==> src/rtl/bram_frame_writer.sv <==
// Thresholds a streamed RGB frame into a 1-bit BRAM image, addressed as {y[8:0], x[9:0]}.
// Define FRAME_CLEAR_EN to zero the whole image after each accepted start, before capture begins.
module bram_frame_writer #(
    parameter int HPIX = 640,
    parameter int VPIX = 480
) (
    input  logic        clk,
    input  logic        reset,
    input  logic        start,
    input  logic        pix_valid,
    input  logic        pix_sof,
    input  logic [29:0] pix_data,
    input  logic [11:0] threshold,
    output logic [18:0] bram_addr,
    output logic        bram_din,
    output logic        bram_we,
    output logic        busy,
    output logic        done
);

    localparam logic [9:0] X_LAST = 10'(HPIX - 1);
    localparam logic [8:0] Y_LAST = 9'(VPIX - 1);

    typedef enum logic [2:0] {
        IDLE     = 3'd0,
        WAIT_SOF = 3'd1,
        CAPTURE  = 3'd2,
        DONE     = 3'd3
`ifdef FRAME_CLEAR_EN
        ,
        CLEAR    = 3'd4
`endif
    } state_t;

    state_t      state, state_next;
    logic [9:0]  x, x_next;
    logic [8:0]  y, y_next;
    logic [11:0] thr, thr_next;
    logic [18:0] addr_next;
    logic        we_next, din_next;

    logic [11:0] lum;
    logic [9:0]  wx;
    logic [8:0]  wy;

    // A sof pixel always lands at the origin, whatever the counters say
    assign lum = 12'(pix_data[29:20]) + 12'(pix_data[19:10]) + 12'(pix_data[9:0]);
    assign wx  = pix_sof ? 10'd0 : x;
    assign wy  = pix_sof ? 9'd0 : y;

    assign busy = (state != IDLE);
    assign done = (state == DONE);

    always_ff @(posedge clk or posedge reset) begin
        if (reset) begin
            state     <= IDLE;
            x         <= '0;
            y         <= '0;
            thr       <= '0;
            bram_we   <= 1'b0;
            bram_addr <= '0;
            bram_din  <= 1'b0;
        end else begin
            state     <= state_next;
            x         <= x_next;
            y         <= y_next;
            thr       <= thr_next;
            bram_we   <= we_next;
            bram_addr <= addr_next;
            bram_din  <= din_next;
        end
    end

    always_comb begin
        state_next = state;
        x_next     = x;
        y_next     = y;
        thr_next   = thr;
        we_next    = 1'b0;
        addr_next  = bram_addr;
        din_next   = bram_din;

        case (state)
            IDLE: begin
                x_next = '0;
                y_next = '0;
                if (start) begin
                    thr_next = threshold;
`ifdef FRAME_CLEAR_EN
                    state_next = CLEAR;
`else
                    state_next = WAIT_SOF;
`endif
                end
            end

`ifdef FRAME_CLEAR_EN
            CLEAR: begin
                we_next   = 1'b1;
                addr_next = {y, x};
                din_next  = 1'b0;
                if (x == X_LAST) begin
                    x_next = '0;
                    if (y == Y_LAST) begin
                        y_next     = '0;
                        state_next = WAIT_SOF;
                    end else begin
                        y_next = y + 9'd1;
                    end
                end else begin
                    x_next = x + 10'd1;
                end
            end
`endif

            WAIT_SOF, CAPTURE: begin
                if (pix_valid && (pix_sof || state == CAPTURE)) begin
                    we_next   = 1'b1;
                    addr_next = {wy, wx};
                    din_next  = (lum >= thr);
                    if (wx == X_LAST && wy == Y_LAST) begin
                        x_next     = '0;
                        y_next     = '0;
                        state_next = DONE;
                    end else if (wx == X_LAST) begin
                        x_next     = '0;
                        y_next     = wy + 9'd1;
                        state_next = CAPTURE;
                    end else begin
                        x_next     = wx + 10'd1;
                        y_next     = wy;
                        state_next = CAPTURE;
                    end
                end
            end

            DONE: state_next = IDLE;

            default: state_next = IDLE;
        endcase
    end

endmodule

==> config.mk <==
export PLATFORM = asap7
export DESIGN_NAME = bram_frame_writer
export DESIGN_NICKNAME = d
export VERILOG_FILES = /design/src/rtl/bram_frame_writer.sv
export SDC_FILE = /design/constraint.sdc
export NUM_CORES = 1
export LEC_CHECK = 0
export ABC_AREA = 0
export BUFFER_PORTS_ARGS = -buffer_cell BUFx2_ASAP7_75t_R
export CORE_AREA = 1 1 12.8 10.7
export CORNER = TC
export CTS_BUF_LIST = BUFx8_ASAP7_75t_R
export DETAILED_ROUTE_END_ITERATION = 8
export DIE_AREA = 0 0 13.8 11.7
export GPL_ROUTABILITY_DRIVEN = 0
export HOLD_SLACK_MARGIN = 5.0
export PLACE_DENSITY = 0.79
export SYNTH_ARGS = -nofsm -noshare
export SYNTH_HDL_FRONTEND = slang
export SYNTH_SLANG_ARGS = --single-unit
==> constraint.sdc <==
# times in ps, capacitances in fF
create_clock -name clk -period 815 [get_ports clk]
set_input_delay 122.25 -clock clk [delete_from_list [all_inputs] [get_ports clk]]
set_output_delay 122.25 -clock clk [all_outputs]
set_load 2 [all_outputs]
======== Word-level counts from Yosys, hierarchy flattened ========
Cells that the tools add are included.
storage, ports and cells
  register bits after elaboration ......... 55
  input port bits ......................... 47
  output and inout bits ................... 23
cells by class
  add/subtract/negate cells ............... 4
  $lt $le $gt $ge ......................... 1
  equality and inequality tests ........... 7
  mux-type cells .......................... 16
  reduce and logical (&&, ||, !) cells .... 11
operators by type and width
  kind                                                              number
  10-bit two-way mux                                                4
  9-bit two-way mux                                                 4
  10-bit one-hot mux with 2 select lines                            1
  9-bit one-hot mux with 2 select lines                             1
  11-bit by 10-bit adder with 12-bit output                         1
  12-bit >= comparator                                              1
  10-bit by 10-bit adder with 11-bit output                         1
  10-bit by 1-bit adder with 10-bit output (second input constant)  1
  10-bit == test (second input constant)                            1
  9-bit by 1-bit adder with 9-bit output (second input constant)    1
  9-bit == test (second input constant)                             1
  2-bit AND reduction                                               4
  3-bit by 2-bit == test with 1-bit output (second input constant)  2
  3-bit two-way mux                                                 2
  3-bit one-hot mux with 2 select lines                             1
  2-bit != test (second input constant)                             2
  3-bit by 1-bit == test with 1-bit output (second input constant)  1
  3-bit logical NOT                                                 1
  1-bit two-way mux                                                 3
  3-bit nonzero test                                                1
  1-bit logical AND                                                 2
  2-bit nonzero test                                                1
  2-bit OR reduction                                                1
  1-bit logical OR                                                  1

======== Logic depth before layout (Yosys ltp) ========
Gate-level depths: netlist of run 1.
  depth after elaboration ................. 6
  mapped depth ............................ 12
  depth with buffers taken out ............ 12

======== Worst setup path after synthesis of run 1 ========
OpenSTA, ideal clock, no wires.
  path type ............................... input -> register
  start ................................... input port pix_data[11]
  end ..................................... register bram_din
  library setup time ...................... 19.6 ps
  arrival ................................. 541.5 ps
  data required time ...................... 795.4 ps
  path slack .............................. 253.9 ps
  cell stages on the path ................. 12
  path buffers ............................ 0
  cells stage by stage .................... INVx1 -> FAx1 -> AND2x2 -> FAx1 -> INVx1 -> AO221x1 -> AND4x1 -> OA211x2 -> AO221x1 -> AO22x1 -> AND4x1 -> OA211x2
between the ends
  word-level cells in the longest chain between the ends .. 3
ends and longest elaborated chain
  element                                    RTL line  source
  start, declared                            12        input logic [29:0] pix_data,
  10-bit by 10-bit adder with 11-bit output  47        assign lum = 12'(pix_data[29:20]) + 12'(pix_data[19:10]) + 12'(pix_data[9:0]);
  11-bit by 10-bit adder with 12-bit output  47
  12-bit >= comparator                       120       din_next = (lum >= thr);
  end signal, assigned                       70        bram_din <= din_next;
  end, declared                              15        output logic bram_din,
No other way between the ends.
A chain may end at the register's enable or synchronous reset.

======== Final worst setup path of run 1 ========
Ends and elaborated chain as after synthesis.

==> impl_metrics.env, run 1 <==
export IMPL_r2r_start="state[0]"
export IMPL_grt_pass1_wl_um=1740
export IMPL_ys_seq_area_share_pct=37.9
export IMPL_post_route_min_period_ps=560
export IMPL_avgSynthCellArea_um2=0.139
export IMPL_post_cts_setup_buffers=0
export IMPL_drtIter0Drc=82
export IMPL_num_vias=4029
export IMPL_netlist_instances=390
export IMPL_cts_tree="built"
export IMPL_layout_nets=565
export IMPL_dpl_cell_area_um2=62.5
export IMPL_crit_required_ps=847
export IMPL_final_common_cell="BUFx2"
export IMPL_run_status="finished, final reports clean"
export IMPL_path_max_fanout=4
export IMPL_wl_per_cell_um=1.80
export IMPL_synth_comb_area_leader="compound AO/OA/AOI/OAI gates"
export IMPL_async_flop_share_pct=100
export IMPL_die_y_um=11.7
export IMPL_syn_to_final_growth_pct=17.4
export IMPL_grt_setup_unrepaired="false"
export IMPL_finalWirelength_um=1040
export IMPL_fill_cells=588
export IMPL_grt_util_all_layers_pct=8.14
export IMPL_min_path_type="reg -> reg"
export IMPL_fin_skew_ps=2.78
export IMPL_switching_power_mw=0.132
export IMPL_portBuffers=69
export IMPL_h_tree_depth=2
export IMPL_start_kind="input port"
export IMPL_numCtsBuffers=5
export IMPL_synth_fa_ha_area_share_pct=5.61
export IMPL_hold_buffers=0
export IMPL_worst_hold_startpoint="bram_addr[10]"
export IMPL_cts_root_buffer="BUFx8"
export IMPL_synth_compound_area_share_pct=24.7
export IMPL_grt_max_degree=55
export IMPL_setup_viol=0
export IMPL_hold_violations=0
export IMPL_firstDrtPassIters=3
export IMPL_route_m3_wl_um=507
export IMPL_switching_share_pct=39.3
export IMPL_start_util_pct=48.6
export IMPL_cts_resized=0
export IMPL_dieArea_um2=161
export IMPL_pwr_share_clk_pct=13.7
export IMPL_worst_pin_slew_ps=244
export IMPL_clockBufferDepth=2
export IMPL_std_cell_rows=35
export IMPL_max_slew_margin_pct=23.9
export IMPL_yosys_warnings=1
export IMPL_clkTransAtPathRegs_ps=18
export IMPL_powerDensity_nw_per_um2=5300
export IMPL_final_cell_mix="69 x BUFx2, 66 x INVx1, 54 x DFFASRHQNx1, 54 x TIEHIx1, 31 x OA21x2"
export IMPL_pwr_share_comb_pct=55.0
export IMPL_drc=0
export IMPL_cap_violations=0
export IMPL_arrival_ps=593
export IMPL_setup_tns_ps=0
export IMPL_p_int_mw=0.204
export IMPL_yosys_area_share_xor_xnor_pct=6.23
export IMPL_drtAntennaViolNets=0
export IMPL_synth_area_um2=54.1
export IMPL_crit_type="in -> reg"
export IMPL_slew_viol_final=0
export IMPL_wl_m4_um=87
export IMPL_cp_startpoint="pix_data[11]"
export IMPL_grt_overflow_total=0
export IMPL_final_util_pct=57.1
export IMPL_finalInstanceArea_um2=63.5
export IMPL_avgViaCountPerCell=6.98
export IMPL_seqPwrFrac_pct=31.3
export IMPL_grt_pass1_vias=3936
export IMPL_cp_end_kind="register"
export IMPL_coreArea_um2=111
export IMPL_synth_cell_types=41
export IMPL_num_antenna_cells=0
export IMPL_clock_latency_ps=50
export IMPL_max_freq_ghz=1.78
export IMPL_irDropWorstVdd_uv=1630
export IMPL_ioPinCount=70
export IMPL_drive_gt1_share_pct=35.9
export IMPL_clock_sinks=54
export IMPL_finalPower_mw=0.337
export IMPL_dieWidth_um=13.8
export IMPL_synth_simple_area_share_pct=18.4
export IMPL_ys_ff_latch=54
export IMPL_hpwl_um=780
export IMPL_synth_ff_type="DFFASRHQNx1"
export IMPL_fin_crit_sh_pct=68.8
export IMPL_wl_m2_um=392
export IMPL_leakage_nw=41.6
-- metrics by stage --
step | hold WS, ps | worst slack, ps | cells
after CTS | 57.8 | 255 | 577
after global routing | 60.3 | 237 | 577
after detailed placement | 58.2 | 203 | 570
after global placement | 58.0 | 218 | 570
after floorplan | 56.0 | 254 | 443
final | 57.3 | 255 | 577
-- routing by layer --
| layer | vias up | track usage, % | share of wire [%] |
|---|---|---|---|
| M5 | 0 | 2.65 | 4.8 |
| M7 | - | 0 | 0 |
| M1 | 1488 | - | - |
| M3 | 248 | 16.8 | 49 |
| M6 | 0 | 0 | 0 |
| M2 | 2234 | 18.3 | 38 |
| M4 | 59 | 2.09 | 8.4 |
-- path summary, 6_finish.rpt --
kind,cells past startpoint,slack [ps],to
worst max-delay path,13,255,bram_din
worst min-delay path,1,57,bram_addr[10]
worst max register to register,9,316,y[8]
worst min register to register,1,57,bram_addr[10]
max in group asynchronous,2,640,x[2]
min in group asynchronous,2,127,bram_addr[13]
-- worst max-delay path: stages --
cell	delay (ps)
BUFx2	15
INVx1	14
FAx1	106
AND2x2	50
FAx1	53
INVx1	23
AO221x1	39
AND4x1	36
OA211x2	27
AO221x1	28
AO22x1	23
AND4x1	29
OA211x2	26
-- state kept, by name, summed over array words and instances, names as in the netlist --
signal / count
state: 2
bram_we: 1
x: 10
bram_addr: 19
y: 9
thr: 12
bram_din: 1
-- synth_stat cells, types with 2 or more instances --
library cell	n	share of area, %
OA211x2	5	1.1
NOR2x1	10	1.6
AND2x2	13	2.1
OA22x2	2	0.54
MAJx2	6	1.5
OR5x1	7	1.5
DFFASRHQNx1	54	38
OA21x2	31	5.9
OAI21x1	10	2.2
NAND3x1	2	0.59
AO21x1	30	4.9
NAND2x1	25	4.0
BUFx2	12	1.6
AO32x1	5	1.1
OR2x2	16	2.6
AO221x1	5	1.3
XNOR2x2	13	3.9
AND3x1	12	1.9
OA221x2	3	1.3
AND4x1	6	1.1
AO22x1	7	1.7
FAx1	11	4.2
AOI21x1	5	1.1
INVx1	65	5.3
OAI22x1	5	1.3
XOR2x2	8	2.4
OR3x1	5	0.81
OR4x1	4	0.75
-- cell type report --
type	count	area (um2)	share of cell area, %
Timing Repair Buffer	70	5.12	8.06
Clock buffer	5	0.875	1.38
Tap cell	70	2.04	3.21
Sequential cell	54	20.5	32.2
Tie cell	54	2.36	3.72
Inverter	65	2.86	4.50
Multi-Input combinational cell	257	29.7	46.8
Clock inverter	2	0.0875	0.138
-- cell families after synthesis --
kind of cell,count (synthesis)
adder cells (fa/ha/maj),17
buffers and inverters,78
other,1
flip-flops,54
AO/OA/AOI/OAI,115
XOR/XNOR,21
AND/OR/NAND/NOR,104
-- power groups by stage --
stage	clock network (mW)	logic, mW	registers [mW]
finish	0.0460	0.185	0.105
global route	0.0486	0.195	0.107
CTS	0.0464	0.185	0.106
detailed placement	0	0.185	0.107
global placement	0	0.182	0.107
floorplan	0	0.163	0.101
Note: power is estimated with default switching activity, not from simulation.
==> inputs of run 2 (changes only) <==
Clock period 815 ps to 560 ps, I/O delays scaled along.
==> run 2 against run 1 <==
  * Via count rose by 0.12%
  * Critical endpoint unchanged
  * Sequential share of layout area shrank 0.23 points
  * Register-to-register slack worse by 180 ps
  * Non-clock buffer count up 3
  * Power up 48%
  * Final cell count increased by 0.69%
  * Core utilization rose by 0.41 points
  * Global-route usage shrank 0.061 points
  * Clock skew fell by 0.42 ps
  * Clock power rose by 61%
==> impl_metrics.env, run 2 (same netlist as run 1, synthesis figures left out) <==
export IMPL_layout_nets=568
export IMPL_grt_util_all_layers_pct=8.08
export IMPL_start_kind="input port"
export IMPL_portBuffers=69
export IMPL_dieWidth_um=13.8
export IMPL_clock_latency_ps=50
export IMPL_cp_top_family="compound AO/OA/AOI/OAI gates"
export IMPL_setup_slack_ps=83.1
export IMPL_std_cell_rows=35
export IMPL_irDropWorstVdd_uv=2500
export IMPL_worst_hold_startpoint="threshold[0]"
export IMPL_fill_cells=583
export IMPL_cts_tree="built"
export IMPL_wl_per_cell_um=1.80
export IMPL_reg_top3="bram_addr x19, thr x12, x x10"
export IMPL_clockBufferDepth=2
export IMPL_hold_violations=0
export IMPL_setup_viol=0
export IMPL_max_freq_ghz=2.10
export IMPL_final_util_pct=57.5
export IMPL_largest_reg_flops=19
export IMPL_hpwl_um=797
export IMPL_die_y_um=11.7
export IMPL_dp_slack_ps=28.4
export IMPL_setup_tns_ps=0
export IMPL_grt_max_degree=55
export IMPL_top_register="bram_addr"
export IMPL_syn_to_final_growth_pct=18.3
export IMPL_busiest_layer="M2"
export IMPL_grt_pass1_vias=3806
export IMPL_final_cell_mix="69 x BUFx2, 65 x INVx1, 54 x DFFASRHQNx1, 54 x TIEHIx1, 31 x OA21x2"
export IMPL_grt_setup_unrepaired="false"
export IMPL_multi_input_area_um2=29.7
export IMPL_whs_ps=55.7
export IMPL_start_util_pct=48.6
export IMPL_seq_area_um2=20.5
export IMPL_globalRoutem3Util_pct=15.7
export IMPL_fin_skew_ps=2.36
export IMPL_drtAntennaViolNets=0
export IMPL_run_status="finished, final reports clean"
export IMPL_use_m2_pct=18.5
export IMPL_path_cells="BUFx2 > INVx1 > FAx1 > AND2x2 > FAx1 > INVx1 > AO221x1 > AND4x1 > OA211x2 > AO221x1 > AO22x1 > AND4x1 > OA211x2"
export IMPL_post_route_min_period_ps=477
export IMPL_clock_sinks=54
export IMPL_clkTransAtPathRegs_ps=19
export IMPL_firstDrtPassIters=2
export IMPL_path_buf_inv=3
export IMPL_num_antenna_cells=0
export IMPL_post_cts_setup_buffers=0
export IMPL_slew_viol_final=0
export IMPL_cp_slowest_cell="FAx1"
export IMPL_crit_required_ps=592
export IMPL_cts_root_buffer="BUFx8"
export IMPL_cap_violations=0
export IMPL_cp_startpoint="pix_data[11]"
export IMPL_num_vias=4034
export IMPL_cp_end_kind="register"
export IMPL_max_slew_margin_pct=16.5
export IMPL_m4_usage_pct=2.36
export IMPL_crit_type="in -> reg"
export IMPL_arrival_ps=509
export IMPL_drc=0
export IMPL_fin_crit_sh_pct=85.2
export IMPL_avgViaCountPerCell=6.94
export IMPL_leakage_nw=42.2
export IMPL_drtIter0Drc=81
export IMPL_ioPinCount=70
export IMPL_cts_resized=0
export IMPL_dieArea_um2=161
export IMPL_min_path_type="in -> reg"
export IMPL_worst_pin_slew_ps=267
export IMPL_grt_pass1_wl_um=1730
export IMPL_finalWirelength_um=1050
export IMPL_final_common_cell="BUFx2"
export IMPL_path_max_fanout=3
export IMPL_finalPower_mw=0.499
export IMPL_max_stage_delay_ps=84
export IMPL_drive_gt1_share_pct=36.6
export IMPL_h_tree_depth=2
export IMPL_r2r_start="x[1]"
export IMPL_grt_overflow_total=0
export IMPL_hold_buffers=0
export IMPL_coreArea_um2=111
export IMPL_numCtsBuffers=5
export IMPL_powerDensity_nw_per_um2=7800
## run 2: final cells by class
class | instances | area share (%)
Clock inverter | 2 | 0.160
Tie cell | 54 | 3.69
Tap cell | 70 | 3.19
Inverter | 65 | 4.47
Timing Repair Buffer | 73 | 8.41
Clock buffer | 6 | 1.64
Multi-Input combinational cell | 257 | 46.4
Sequential cell | 54 | 32.0
## run 2: report_power, final
| part | switching [mW] | internal, mW |
|---|---|---|
| sequential | 0.0246 | 0.129 |
| clock | 0.0368 | 0.0374 |
| combinational | 0.133 | 0.138 |
## run 2: metal layers
metal	vias up	share of wire, %	routed length [um]
M1	1495	-	-
M2	2218	37	390
M3	256	48	498
M4	65	9.3	97
M5	0	5.6	58
M6	0	0	0
M7	-	0	0
## run 2: worst paths after layout
| kind | slack, ps | depth (start not counted) | endpoint |
|---|---|---|---|
| min | 56 | 2 | thr[0] |
| min reg2reg | 58 | 1 | bram_addr[12] |
| max | 83 | 13 | bram_din |
| max reg2reg | 141 | 7 | y[5] |
| min in group asynchronous | 80 | 2 | bram_din |
| max in group asynchronous | 414 | 2 | bram_addr[7] |
## run 2: per-stage QoR
stage	instances	cell area, um2
3_3_place_gp	573	62.8
3_5_place_dp	573	62.8
2_1_floorplan	443	56.4
6_report	581	64.0
4_1_cts	581	64.0
5_1_grt	581	64.0
